--- config.mk ---
export PLATFORM = ihp-sg13g2
export DESIGN_NAME = fpga_reset_sequencer_flat
export DESIGN_NICKNAME = d
export VERILOG_FILES = /design/src/rtl/fpga_reset_sequencer_if.sv /design/src/rtl/fpga_reset_sequencer.sv /design/src/flat_wrapper.sv
export SDC_FILE = /design/constraint.sdc
export NUM_CORES = 1
export LEC_CHECK = 0
export BUFFER_PORTS_ARGS = -buffer_cell sg13g2_buf_2
export CAP_MARGIN = 20
export CORE_UTILIZATION = 40
export DETAILED_ROUTE_END_ITERATION = 8
export PLACE_DENSITY_LB_ADDON = 0.1
export SYNTH_ARGS = -nofsm -noshare
export SYNTH_HDL_FRONTEND = slang
export SYNTH_SLANG_ARGS = --single-unit
--- constraint.sdc ---
create_clock -name clk_i -period 1.4 [get_ports clk_i]
set_input_delay 0.28 -clock clk_i [delete_from_list [all_inputs] [get_ports clk_i]]
set_output_delay 0.28 -clock clk_i [all_outputs]
set_load 0.05 [all_outputs]
--- src/rtl/fpga_reset_sequencer_if.sv ---
// Board-reset sequencer signal bundle: PLL lock / ndmreset in, sequenced resets and status out.
// master drives the board-side inputs; slave is the sequencer itself.
interface fpga_reset_sequencer_if;
    logic       pll_locked_i;
    logic       ndmreset_i;
    logic       soc_rst_no;
    logic       core_rst_no;
    logic [1:0] state_o;
    logic [7:0] lock_loss_cnt_o;

    modport master (
        output pll_locked_i,
        output ndmreset_i,
        input  soc_rst_no,
        input  core_rst_no,
        input  state_o,
        input  lock_loss_cnt_o
    );

    modport slave (
        input  pll_locked_i,
        input  ndmreset_i,
        output soc_rst_no,
        output core_rst_no,
        output state_o,
        output lock_loss_cnt_o
    );
endinterface

--- src/rtl/fpga_reset_sequencer.sv ---
// Board-level reset sequencer: qualifies PLL lock, releases fabric then core reset in order,
// and stretches debug ndmreset requests on the core reset.
module fpga_reset_sequencer #(
    parameter int unsigned LockStableCycles  = 1024,
    parameter int unsigned FabricToCoreDelay = 16,
    parameter int unsigned NdmResetMinCycles = 8,
    parameter int unsigned SyncStages        = 2
) (
    input logic                   clk_i,
    input logic                   rst_ni,
    fpga_reset_sequencer_if.slave bus
);

    localparam int unsigned MaxAB  = (LockStableCycles > FabricToCoreDelay) ?
                                     LockStableCycles : FabricToCoreDelay;
    localparam int unsigned MaxAll = (MaxAB > NdmResetMinCycles) ? MaxAB : NdmResetMinCycles;
    localparam int unsigned CntW   = $clog2(MaxAll + 1);

    typedef logic [CntW-1:0] cnt_t;

    localparam cnt_t LockLast = cnt_t'(LockStableCycles - 1);
    localparam cnt_t FabLast  = cnt_t'(FabricToCoreDelay - 1);
    localparam cnt_t NdmLast  = cnt_t'(NdmResetMinCycles - 1);

    typedef enum logic [1:0] {
        StWaitLock = 2'd0,
        StFabricUp = 2'd1,
        StRun      = 2'd2,
        StNdmHold  = 2'd3
    } state_e;

    state_e                state_q, state_d;
    cnt_t                  cnt_q, cnt_d;
    logic [7:0]            loss_q, loss_d;
    logic                  soc_q, soc_d;
    logic                  core_q, core_d;
    logic [SyncStages-1:0] sync_q;
    logic                  lock_s;

    assign lock_s = sync_q[SyncStages-1];

    always_ff @(posedge clk_i or negedge rst_ni) begin
        if (!rst_ni) begin
            sync_q  <= '0;
            state_q <= StWaitLock;
            cnt_q   <= '0;
            loss_q  <= '0;
            soc_q   <= 1'b0;
            core_q  <= 1'b0;
        end else begin
            sync_q  <= {sync_q[SyncStages-2:0], bus.pll_locked_i};
            state_q <= state_d;
            cnt_q   <= cnt_d;
            loss_q  <= loss_d;
            soc_q   <= soc_d;
            core_q  <= core_d;
        end
    end

    always_comb begin
        state_d = state_q;
        cnt_d   = cnt_q;
        loss_d  = loss_q;
        unique case (state_q)
            StWaitLock: begin
                if (!lock_s) begin
                    cnt_d = '0;
                end else if (cnt_q == LockLast) begin
                    state_d = StFabricUp;
                    cnt_d   = '0;
                end else begin
                    cnt_d = cnt_q + cnt_t'(1);
                end
            end
            StFabricUp: begin
                // A pending ndmreset freezes the fabric-to-core countdown.
                if (!bus.ndmreset_i) begin
                    if (cnt_q == FabLast) begin
                        state_d = StRun;
                        cnt_d   = '0;
                    end else begin
                        cnt_d = cnt_q + cnt_t'(1);
                    end
                end
            end
            StRun: begin
                if (bus.ndmreset_i) begin
                    state_d = StNdmHold;
                    cnt_d   = '0;
                end
            end
            StNdmHold: begin
                if (cnt_q != NdmLast) begin
                    cnt_d = cnt_q + cnt_t'(1);
                end else if (!bus.ndmreset_i) begin
                    state_d = StFabricUp;
                    cnt_d   = '0;
                end
            end
            default: ;
        endcase

        // Lock loss after first release overrides every other transition.
        if (state_q != StWaitLock && !lock_s) begin
            state_d = StWaitLock;
            cnt_d   = '0;
            if (loss_q != 8'hff) begin
                loss_d = loss_q + 8'd1;
            end
        end

        soc_d  = (state_d != StWaitLock);
        core_d = (state_d == StRun);
    end

    assign bus.soc_rst_no      = soc_q;
    assign bus.core_rst_no     = core_q;
    assign bus.state_o         = state_q;
    assign bus.lock_loss_cnt_o = loss_q;

endmodule

--- src/flat_wrapper.sv ---
// flat-port wrapper written by rule: the top's interface ports become plain ports
module fpga_reset_sequencer_flat 
#(
    parameter int unsigned LockStableCycles  = 1024,
    parameter int unsigned FabricToCoreDelay = 16,
    parameter int unsigned NdmResetMinCycles = 8,
    parameter int unsigned SyncStages        = 2
)
  (clk_i, rst_ni, bus_pll_locked_i, bus_ndmreset_i, bus_soc_rst_no, bus_core_rst_no, bus_state_o, bus_lock_loss_cnt_o);
  fpga_reset_sequencer_if bus_i ();
  input logic clk_i;
  input logic rst_ni;
  input wire logic [$bits(bus_i.pll_locked_i)-1:0] bus_pll_locked_i;
  input wire logic [$bits(bus_i.ndmreset_i)-1:0] bus_ndmreset_i;
  output wire logic [$bits(bus_i.soc_rst_no)-1:0] bus_soc_rst_no;
  output wire logic [$bits(bus_i.core_rst_no)-1:0] bus_core_rst_no;
  output wire logic [$bits(bus_i.state_o)-1:0] bus_state_o;
  output wire logic [$bits(bus_i.lock_loss_cnt_o)-1:0] bus_lock_loss_cnt_o;
  assign bus_i.pll_locked_i = bus_pll_locked_i;
  assign bus_i.ndmreset_i = bus_ndmreset_i;
  assign bus_soc_rst_no = bus_i.soc_rst_no;
  assign bus_core_rst_no = bus_i.core_rst_no;
  assign bus_state_o = bus_i.state_o;
  assign bus_lock_loss_cnt_o = bus_i.lock_loss_cnt_o;
  fpga_reset_sequencer #(.LockStableCycles(LockStableCycles), .FabricToCoreDelay(FabricToCoreDelay), .NdmResetMinCycles(NdmResetMinCycles), .SyncStages(SyncStages)) u_core (.clk_i(clk_i), .rst_ni(rst_ni), .bus(bus_i));
endmodule
Word level (Yosys, flattened, before mapping):

Index checks and enable logic that the tools add are counted.

* register bits after elaboration: 25
* latch bits: 0
* bits in writable memories: 0
* bits in read-only memories: 0
* output and inout bits: 12
* logic and storage cells: 44
* memories: 0

* add/sub/neg operators: 2
* multipliers: 0
* divide/modulo/power cells: 0
* $lt $le $gt $ge: 0
* eq/ne operators: 11
* shift operators: 0
* multiplexer cells: 18
* bitwise gates (word level): 0
* reduce and logical (&&, ||, !) cells: 7

Operators with widths (number)
* 11-bit two-way mux: 8
* 11-bit one-hot mux with 4 select lines: 1
* 2-bit two-way mux: 8
* 11-bit by 1-bit adder with 11-bit output, second input constant: 1
* 11-bit by 10-bit == test with 1-bit output, second input constant: 1
* 11-bit by 4-bit == test with 1-bit output, second input constant: 1
* 11-bit by 3-bit != test with 1-bit output, second input constant: 1
* 8-bit by 1-bit adder with 8-bit output, second input constant: 1
* 8-bit != test, second input constant: 1
* 2-bit one-hot mux with 4 select lines: 1
* 2-bit == test, second input constant: 3
* 3-bit by 2-bit != test with 1-bit output, second input constant: 2
* 4-bit by 2-bit != test with 1-bit output, second input constant: 1
* 2-bit nonzero test: 2
* 3-bit AND reduction: 1
* 2-bit by 1-bit == test with 1-bit output, second input constant: 1
* 2-bit zero test: 1
* 2-bit AND reduction: 1
* 1-bit logical AND: 1
* 1-bit zero test: 1

Depth between registers and ports, before layout:

Gate-level depths: netlist of run 1.

* word-level depth: 6
* mapped depth: 7

Least setup slack after synthesis of run 1:

Ideal clock, no wire load.

* path type: flip-flop to flip-flop
* from: reg u_core.state_q[0] (netlist: u_core.bus.state_o[0])
* to: reg u_core.cnt_q[6]
* arrival time: 1.034 ns
* slack: 0.238 ns
* stages on the path, launching flop included: 7
* buffers on the path: 2
* period minus slack after synthesis: 1.162 ns
* path through: dfrbpq_1 buf_4 nand3_1 o21ai_1 buf_8 o21ai_1 o21ai_1

* word-level cells in the longest chain between the ends: 4
* elaborated cells between the ends (all ways): 12

RTL lines
* from (decl): RTL line fpga_reset_sequencer.sv:32 `state_e state_q, state_d;`
* from (signal assigned): RTL line fpga_reset_sequencer.sv:45 `state_q <= StWaitLock;`
* from (signal assigned): RTL line fpga_reset_sequencer.sv:52 `state_q <= state_d;`
* 2-bit nonzero test: RTL line fpga_reset_sequencer.sv:104 `if (state_q != StWaitLock && !lock_s) begin`
* 1-bit logical AND: RTL line fpga_reset_sequencer.sv:104
* 4-bit by 2-bit != test with 1-bit output (no source line) / 3-bit by 2-bit != test with 1-bit output (equally long branches)
* 3-bit AND reduction (no source line)
* to (signal assigned): RTL line fpga_reset_sequencer.sv:53 `cnt_q <= cnt_d;`
* to (decl): RTL line fpga_reset_sequencer.sv:33 `cnt_t cnt_q, cnt_d;`

Several ways; a longest one is shown, not always the timed one.
A chain may end at the register's enable or synchronous reset.

Worst setup path in the final report of run 1:

* from: reg u_core.cnt_q[8]
* to: reg u_core.cnt_q[10]

* word-level cells in the longest chain between the ends: 5
* elaborated cells between the ends (all ways): 13

RTL lines
* 11-bit by 1-bit adder with 11-bit output, or another cell as far along: RTL line fpga_reset_sequencer.sv:72, fpga_reset_sequencer.sv:82, fpga_reset_sequencer.sv:94
* 11-bit two-way mux, on equally long branches: RTL line fpga_reset_sequencer.sv:78, fpga_reset_sequencer.sv:68
* 11-bit two-way mux, on equally long branches: RTL line fpga_reset_sequencer.sv:77, fpga_reset_sequencer.sv:66
* 11-bit one-hot mux with 4 select lines: RTL line fpga_reset_sequencer.sv:64 `unique case (state_q)`
* 11-bit two-way mux: RTL line fpga_reset_sequencer.sv:104

Several ways; a longest one is shown, not always the timed one. The select of a mux whose other input is x is not followed.

==> out/results.ini, run 1 <==
[die]
fp.dieH_um = 113.3
placementRows = 20
ioPinCount = 16
initial_core_util = 0.4173
die_w_um = 113.3
core_um2 = 5879
tapCellCount = 0
fp.dieArea_um2 = 12840

[grt]
grt_pass1_vias = 1231
antenna_found_initial = 0
grt_usage = 0.04924
grt_pass1_wl_mm = 7.128
grt_overflow = 0
grt_max_degree = 9

[routing]
wl_metal4_um = 142
vias_per_cell = 6.037
drt_wl_total_mm = 4.206
ant_nets = 0
top_layer = Metal4
dr_wl_metal3_mm = 1.833
drt_iter0_drc = 59
wl_metal2_mm = 2.230
drc = 0
dr.pass1.iters = 4
vias = 1147
wl_per_cell_um = 22.14

[timing]
max_freq_mhz = 794.2
drv_fanout = 0
fin_crit_sh = 0.8993
setup_viol = 0
slew_headroom = 0.9030
finalSetupTns_ns = 0
finalWorstPathRequiredPeriod_ns = 1.259
finalHoldViolCount = 0
finClkSkew_ns = 0.006847
worstMarginPinSlew_ns = 0.2431
drv_slew = 0
rsz0062_at_grt = false

[synthesis]
syn_avg_cell_area_um2 = 15.93
synth_area_leaders = dfrbpq_1 50%, o21ai_1 9.2%, nor2_1 3.8%
syn_area_um2 = 2453
yosysSeqAreaShare = 0.4993
syn_inst = 154
ys_types = 26
syn_nets = 158
ys_warn_count = 1
yosysTopAreaCellShare = 0.4993
synth_area_leader_cell = dfrbpq_1
ys_top_cells_by_count = 25 x dfrbpq_1, 25 x o21ai_1, 13 x nor2_1, 11 x nand2_1
synth_seq_cells = 25
ys_dominant_reg_cell = dfrbpq_1

[clocking]
cts.sinks = 25
cts-buffers-inserted = 5
clockBufferDepth = 2
holdBufCountCts = 0
htree_levels = 2
cts_setup_buffers = 0
tritoncts = built
clkTransAtPathRegs_ns = 0.05
ctsResizeCount = 0
root_buffer = buf_4
clock_latency_ns = 0.19

[power]
switching_power_mw = 0.1872
irDropWorstVdd_mv = 2.472
p_per_area_nw_per_um2 = 478.0
p_seq_frac = 0.746
swShare = 0.1430
pwr-share-clk = 0.225
intPower_mw = 1.122
p_leak_nw = 206.4
combPwrFrac = 0.029

[job]
cap_violations = 0

[critical_path]
arrival_ns = 1.32
startpoint_type = flip-flop
path_max_fanout = 6
critPathRequiredTime_ns = 1.46
setup.worst_path.class = flip-flop to flip-flop
crit_path_end_kind = flip-flop

[cells_and_area]
fin_util = 0.4660
fin_nets = 193
drive_gt1_frac = 0.1158
areaGrowthSynthToFinish_pct = 11.69
n_antenna_cell = 0
instances_no_fill = 190

[placement]
dp_hpwl_mm = 3.238
dp_cells = 182
routabilityCongestion = 0.4836
portBuffers = 15

[min_path]
hold_path.class = primary input to flip-flop

[run_status]
outcome = complete, no violations

==> flip-flops by register name, indices dropped and copies added (netlist names) <==
signal                      count
u_core.sync_q                   2
u_core.bus.core_rst_no          1
u_core.cnt_q                   11
u_core.bus.state_o              2
u_core.bus.soc_rst_no           1
u_core.bus.lock_loss_cnt_o      8
==> cell usage in the layout (no fill, tap or decap), types with 2 or more instances in the layout <==
| cell type | netlist | layout |
|---|---|---|
| nor3_1 | 9 | 9 |
| nand2b_1 | 5 | 5 |
| buf_4 | 2 | 5 |
| nand2_1 | 11 | 11 |
| and2_1 | 5 | 5 |
| dfrbpq_1 | 25 | 25 |
| buf_2 | 1 | 15 |
| nand4_1 | 5 | 5 |
| xor2_1 | 2 | 2 |
| nand3_1 | 9 | 9 |
| nor2b_1 | 8 | 8 |
| a21o_1 | 2 | 2 |
| buf_1 | 0 | 17 |
| nor4_1 | 2 | 2 |
| o21ai_1 | 25 | 25 |
| inv_1 | 9 | 12 |
| xnor2_1 | 4 | 4 |
| a21oi_1 | 6 | 6 |
| and3_1 | 4 | 4 |
| nor2_1 | 13 | 13 |
==> worst max-delay path: stages, from the launching register on <==
cell,delay [ns]
dfrbpq_1,0.23
nor4_2,0.23
nand3_1,0.17
o21ai_1,0.19
buf_1,0.18
o21ai_1,0.09
o21ai_1,0.05
==> cell type report <==
| cell class | count | area [µm²] |
|---|---|---|
| Clock buffer | 5 | 72.58 |
| Clock inverter | 3 | 16.33 |
| Sequential cell | 25 | 1225 |
| Timing Repair Buffer | 32 | 259.5 |
| Fill cell | 355 | 3139 |
| Inverter | 9 | 48.99 |
| Multi-Input combinational cell | 116 | 1118 |
==> per-stage QoR <==
step                      power [mW]  hold WS, ns  area [µm²]  setup slack [ns]
after global placement         1.028       0.1842        2651            0.1384
after floorplan                1.007       0.1836        2453            0.2375
final                          1.309       0.1715        2740            0.1409
after global routing           1.355       0.1492        2740          0.003284
after detailed placement       1.029       0.1842        2651            0.1376
after CTS                      1.325       0.1611        2740            0.1012
==> cells by family (layout without fill, tap and decap cells) <==
kind of cell | after synthesis | after routing | share of synthesized area
buf+inv | 13 | 49 | 0.04512
flops | 25 | 25 | 0.4993
simple gates | 74 | 74 | 0.2752
xor+xnor | 6 | 6 | 0.03550
mux | 2 | 2 | 0.01553
compound gates | 34 | 34 | 0.1294
==> power by group through the flow <==
stage / registers [mW] / clock network (mW) / logic, mW
floorplan: 0.988 / 0 / 0.0191
global placement: 0.990 / 0 / 0.0373
detailed placement: 0.990 / 0 / 0.0382
CTS: 0.976 / 0.311 / 0.0386
global route: 0.977 / 0.336 / 0.0428
finish: 0.977 / 0.295 / 0.0379
==> routing by layer <==
layer / vias up / GRT usage
Metal4: 0 / 0.004164
Metal3: 26 / 0.07767
Metal1: 630 / -
Metal5: - / 0
Metal2: 491 / 0.1207
==> worst paths after layout <==
path / from / end / slack, ns / depth (start not counted)
min reg2reg: u_core.sync_q[0] / u_core.sync_q[1] / 0.20 / 0
max in group asynchronous: rst_ni / u_core.cnt_q[9] / 0.77 / 2
min in group asynchronous: rst_ni / u_core.cnt_q[4] / 0.32 / 1
min: bus_pll_locked_i / u_core.sync_q[0] / 0.17 / 1
max: u_core.cnt_q[8] / u_core.cnt_q[10] / 0.14 / 6
max reg2reg: u_core.cnt_q[8] / u_core.cnt_q[10] / 0.14 / 6
(Power assumes the default switching activity.)
==> run 2, diff against run 1 <==
- CORE_MARGIN: unset -> 20
- CTS_CLUSTER_DIAMETER: unset -> 30
==> out/results.ini, run 2 (same netlist as run 1, synthesis figures left out) <==
[min_path]
hold_path.class = primary input to flip-flop  ; unchanged
hp-start = bus_pll_locked_i  ; unchanged
hold_path_depth = 1  ; unchanged
min_to = u_core.sync_q[0]  ; unchanged

[timing]
fin_crit_sh = 0.9110  ; was 0.8993
drv_slew = 0  ; unchanged
worstMarginPinSlew_ns = 0.2712  ; was 0.2431 ns
drv_fanout = 0  ; unchanged
finClkSkew_ns = 0.004242  ; was 0.006847 ns
setup_viol = 0  ; unchanged
slew_headroom = 0.8919  ; was 0.9030
max_freq_mhz = 784.1  ; was 794.2 MHz
finalHoldViolCount = 0  ; unchanged
finalWorstPathRequiredPeriod_ns = 1.275  ; was 1.259 ns
setup_ws_ns = 0.1246  ; was 0.1409 ns

[cells_and_area]
seqCellArea_um2 = 1225  ; unchanged
largest_reg_flops = 11  ; unchanged
regMostFlops = u_core.cnt_q  ; unchanged
fin_nets = 199  ; was 193
final_cell_mix = 25 x o21ai_1, 25 x dfrbpq_1, 21 x buf_1  ; was 25 x o21ai_1, 25 x dfrbpq_1, 17 x buf_1
areaGrowthSynthToFinish_pct = 13.61  ; was 11.69%
fin_util = 0.4741  ; was 0.4660
multi_input_area_um2 = 1118  ; unchanged
drive_gt1_frac = 0.1224  ; was 0.1158
n_antenna_cell = 0  ; unchanged
instances_no_fill = 196  ; was 190
nFillCells = 375  ; was 355

[power]
power_mw = 1.310  ; was 1.309 mW
p_per_area_nw_per_um2 = 469.9  ; was 478.0 nW/µm²
irDropWorstVdd_mv = 5.525  ; was 2.472 mV
p_leak_nw = 200.2  ; was 206.4 nW

[clocking]
cts.sinks = 25  ; unchanged
clockBufferDepth = 2  ; unchanged
root_buffer = buf_4  ; unchanged
clkTransAtPathRegs_ns = 0.05  ; about the same
tritoncts = built  ; unchanged
cts-buffers-inserted = 5  ; unchanged
htree_levels = 2  ; unchanged
clock_latency_ns = 0.19  ; about the same

[critical_path]
critPathRequiredTime_ns = 1.47  ; was 1.46 ns
path_max_fanout = 6  ; unchanged
reg2reg_slack_ns = 0.12  ; was 0.14 ns
crit_path_end_kind = flip-flop  ; unchanged
setup.worst_path.class = flip-flop to flip-flop  ; unchanged
startpoint_type = flip-flop  ; unchanged
critPathLaunch = u_core.cnt_q[8]  ; unchanged
reg2reg_to = u_core.cnt_q[8]  ; was u_core.cnt_q[10]
worstReg2RegStart = u_core.cnt_q[8]  ; unchanged
rr_worst_depth = 7  ; was 6
arrival_ns = 1.34  ; was 1.32 ns

[grt]
grt_pass1_vias = 1274  ; was 1231
grt_max_degree = 9  ; unchanged
grt_overflow = 0  ; unchanged
grt_usage = 0.04662  ; was 0.04924
antenna_found_initial = 0  ; unchanged
grt_pass1_wl_mm = 7.473  ; was 7.128 mm

[routing]
vias = 1195  ; was 1147
drt_wl_total_mm = 4.396  ; was 4.206 mm
drc = 0  ; unchanged
wl_per_cell_um = 22.43  ; was 22.14 µm
vias_per_cell = 6.097  ; was 6.037
ant_nets = 0  ; unchanged
dr.pass1.iters = 4  ; unchanged
drt_iter0_drc = 69  ; was 59

[placement]
preCtsSetupSlack_ns = 0.05656  ; was 0.1376 ns
dp_hpwl_mm = 3.344  ; was 3.238 mm
dp_cells = 184  ; was 182
routabilityCongestion = 0.4971  ; was 0.4836
portBuffers = 15  ; unchanged

[die]
fp.dieArea_um2 = 14000  ; was 12840 µm²
ioPinCount = 16  ; unchanged
die_w_um = 118.3  ; was 113.3 µm
placementRows = 20  ; unchanged
tapCellCount = 0  ; unchanged
core_um2 = 5879  ; unchanged
fp.dieH_um = 118.3  ; was 113.3 µm
initial_core_util = 0.4173  ; unchanged

[run_status]
outcome = complete, no violations  ; unchanged

[job]
cap_violations = 0  ; unchanged

run 2: routing by layer:
layer   routed length [µm]  global-route usage  vias up  share of wire
Metal5                   0                   0        -              0
Metal3                1863             0.07064       32           0.42
Metal4                 160                   0        0          0.036
Metal2                2372              0.1226      524           0.54
Metal1                   -                   -      639              -
run 2: worst max-delay path: stages (launching register included):
cell	delay (ns)
dfrbpq_1	0.23
nor4_2	0.22
nand3_1	0.17
o21ai_1	0.12
buf_2	0.13
buf_1	0.14
o21ai_1	0.09
o21ai_1	0.04
run 2: worst max-delay path by stage:
| stage | endpoint | slack [ns] | cells after the start |
|---|---|---|---|
| 2_1_floorplan | u_core.cnt_q[6] | 0.24 | 6 |
| 3_3_place_gp | u_core.cnt_q[8] | 0.12 | 6 |
| 3_5_place_dp | u_core.cnt_q[8] | 0.06 | 6 |
| 4_1_cts | u_core.cnt_q[8] | 0.04 | 6 |
| 5_1_grt | u_core.cnt_q[2] | -0.002 | 7 |
| 6_report | u_core.cnt_q[8] | 0.12 | 7 |
run 2: area by class of cell:
cell class              count  share of cell area
flip-flops and latches     25              0.4395
inverters                   9             0.01758
repair buffers             38              0.1100
multi-input cells         116              0.4010
clock inverters             3            0.005859
clock buffers               5             0.02604
run 2: what timing repair did:
item                                    in CTS  in global routing
setup buffers                                0                  4
hold buffers                                 0                  0
gates resized for setup                      0                  0
endpoints found under the setup margin       0                  8
run 2: stage by stage:
stage | hold slack, ns | TNS (ns) | instance area [µm²]
after CTS | 0.1616 | 0 | 2756
after global routing | 0.1524 | -0.002170 | 2787
after floorplan | 0.1836 | 0 | 2453
final | 0.1724 | 0 | 2787
after global placement | 0.1851 | 0 | 2667
after detailed placement | 0.1932 | 0 | 2667
run 2: power breakdown:
| part | total, mW | internal (mW) | switching [mW] |
|---|---|---|---|
| logic | 0.0435 | 0.0156 | 0.0280 |
| registers | 0.975 | 0.969 | 0.00508 |
| clock network | 0.291 | 0.138 | 0.153 |
==> run 3, diff against run 2 <==
- CORE_UTILIZATION: 40 -> 57
- SLEW_MARGIN: unset -> 20
==> out/results.ini, run 3 (same netlist as run 1, synthesis figures left out) <==
[placement]
dp_hpwl_mm = 3.242  ; was 3.344 mm
routabilityCongestion = 0.4974  ; was 0.4971
portBuffers = 15  ; unchanged
preCtsSetupSlack_ns = 0.1774  ; was 0.05656 ns

[clocking]
tritoncts = built  ; unchanged
cts.sinks = 25  ; unchanged
cts_setup_buffers = 0  ; unchanged
htree_levels = 2  ; unchanged
root_buffer = buf_2  ; was buf_4
holdBufCountCts = 0  ; unchanged
ctsResizeCount = 0  ; unchanged
clock_latency_ns = 0.21  ; was 0.19 ns
clkTransAtPathRegs_ns = 0.08  ; was 0.05 ns
cts-buffers-inserted = 5  ; unchanged
clockBufferDepth = 2  ; unchanged

[power]
irDropWorstVdd_mv = 2.775  ; was 5.525 mV
pwr-share-clk = 0.187  ; was 0.223
power_mw = 1.240  ; was 1.310 mW
intPower_mw = 1.054  ; was 1.123 mW
p_leak_nw = 87.23  ; was 200.2 nW
combPwrFrac = 0.032  ; was 0.033
p_per_area_nw_per_um2 = 459.4  ; was 469.9 nW/µm²
p_seq_frac = 0.781  ; was 0.744
swShare = 0.1498  ; was 0.1420
switching_power_mw = 0.1858  ; was 0.1859 mW

[min_path]
hold_path_depth = 1  ; unchanged
min_to = u_core.sync_q[0]  ; unchanged
hold_path.class = primary input to flip-flop  ; unchanged
hp-start = bus_pll_locked_i  ; unchanged

[routing]
wl_metal4_um = 214  ; was 160 µm
vias_per_cell = 6.436  ; was 6.097
drc = 0  ; unchanged
drt_wl_total_mm = 4.371  ; was 4.396 mm
wl_per_cell_um = 23.25  ; was 22.43 µm
wl_metal2_mm = 2.251  ; was 2.372 mm
dr_wl_metal3_mm = 1.899  ; was 1.863 mm
drt_iter0_drc = 136  ; was 69
ant_nets = 0  ; unchanged
dr.pass1.iters = 4  ; unchanged
vias = 1210  ; was 1195

[grt]
grt_pass1_wl_mm = 7.084  ; was 7.473 mm
grt_usage = 0.05854  ; was 0.04662
antenna_found_initial = 0  ; unchanged
grt_overflow = 0  ; unchanged
grt_pass1_vias = 1167  ; was 1274
grt_max_degree = 9  ; unchanged

[critical_path]
startpoint_type = flip-flop  ; unchanged
critPathRequiredTime_ns = 1.48  ; was 1.47 ns
reg2reg_to = u_core.cnt_q[9]  ; was u_core.cnt_q[8]
worstReg2RegStart = u_core.cnt_q[8]  ; unchanged
arrival_ns = 1.33  ; was 1.34 ns
crit_path_end_kind = flip-flop  ; unchanged
setup.worst_path.class = flip-flop to flip-flop  ; unchanged
path_max_fanout = 7  ; was 6
rr_worst_depth = 6  ; was 7
reg2reg_slack_ns = 0.16  ; was 0.12 ns

[cells_and_area]
n_antenna_cell = 0  ; unchanged
regMostFlops = u_core.cnt_q  ; unchanged
multi_input_area_um2 = 1118  ; unchanged
largest_reg_flops = 11  ; unchanged
areaGrowthSynthToFinish_pct = 10.06  ; was 13.61%
drive_gt1_frac = 0.1223  ; was 0.1224
seqCellArea_um2 = 1225  ; unchanged
final_cell_mix = 25 x o21ai_1, 25 x dfrbpq_1, 21 x buf_2  ; was 25 x o21ai_1, 25 x dfrbpq_1, 21 x buf_1
nFillCells = 208  ; was 375
fin_nets = 191  ; was 199

[job]
cap_violations = 0  ; unchanged

[die]
ioPinCount = 16  ; unchanged
placementRows = 16  ; was 20
initial_core_util = 0.6213  ; was 0.4173
die_w_um = 105.6  ; was 118.3 µm
core_um2 = 3948  ; was 5879 µm²
fp.dieArea_um2 = 11150  ; was 14000 µm²
fp.dieH_um = 105.6  ; was 118.3 µm
tapCellCount = 0  ; unchanged

[timing]
setup_ws_ns = 0.1557  ; was 0.1246 ns
finClkSkew_ns = 0.009191  ; was 0.004242 ns
slew_headroom = 0.8676  ; was 0.8919
rsz0062_at_grt = false
finalSetupTns_ns = 0  ; unchanged
drv_slew = 0  ; unchanged
drv_fanout = 0  ; unchanged
finalHoldViolCount = 0  ; unchanged
finalWorstPathRequiredPeriod_ns = 1.244  ; was 1.275 ns
max_freq_mhz = 803.7  ; was 784.1 MHz
worstMarginPinSlew_ns = 0.3320  ; was 0.2712 ns
fin_crit_sh = 0.8888  ; was 0.9110
setup_viol = 0  ; unchanged

[run_status]
outcome = complete, no violations  ; unchanged

[run 3: cell count changes in the layout (fill, tap and decap cells not counted), sizes merged]
cell / before / now
buf: 43 / 35
[run 3: metal layers]
layer / GRT usage / part of all wire / up-vias
Metal1: - / - / 621
Metal2: 0.1508 / 0.51 / 535
Metal3: 0.08860 / 0.43 / 52
Metal4: 0.003568 / 0.049 / 2
Metal5: 0 / 0.0014 / -
[run 3: area by class of cell]
| cell class | instances | share of cell area |
|---|---|---|
| Clock buffer | 5 | 0.01680 |
| Sequential cell | 25 | 0.4536 |
| Timing Repair Buffer | 30 | 0.09140 |
| Multi-Input combinational cell | 116 | 0.4140 |
| Inverter | 9 | 0.01815 |
| Clock inverter | 3 | 0.006048 |
[run 3: critical path, cell delays in order, from the launching register on]
cell      delay (ns)
dfrbpq_1        0.24
nor4_2          0.22
nand3_1         0.15
o21ai_1         0.15
buf_1           0.19
o21ai_1         0.11
o21ai_1         0.06
[run 3: stage by stage]
stage | std cells | cell area (µm²) | util | hold slack [ns]
global placement | 180 | 2638 | 0.6682 | 0.1840
global route | 188 | 2700 | 0.6838 | 0.1307
detailed placement | 180 | 2638 | 0.6682 | 0.1889
floorplan | 154 | 2453 | - | 0.1836
finish | 188 | 2700 | 0.6838 | 0.1566
CTS | 188 | 2700 | 0.6838 | 0.1517
[run 3: worst max-delay path by stage]
stage                                from                endpoint  slack, ns  depth (start not counted)
finish                    u_core.cnt_q[8]         u_core.cnt_q[9]       0.16                          6
detailed placement        u_core.cnt_q[8]         u_core.cnt_q[9]       0.18                          6
floorplan           u_core.bus.state_o[0]         u_core.cnt_q[6]       0.24                          6
global route              u_core.cnt_q[6]  u_core.bus.core_rst_no       0.03                          6
global placement           bus_ndmreset_i  u_core.bus.core_rst_no       0.23                          6
CTS                       u_core.cnt_q[8]         u_core.cnt_q[9]       0.16                          6
[run 3: power groups by stage]
stage / Sequential (mW) / Clock, mW / Combinational (mW)
CTS: 0.969 / 0.237 / 0.0394
global route: 0.967 / 0.263 / 0.0439
finish: 0.969 / 0.231 / 0.0396
global placement: 0.989 / 0 / 0.0369
floorplan: 0.988 / 0 / 0.0191
detailed placement: 0.990 / 0 / 0.0390
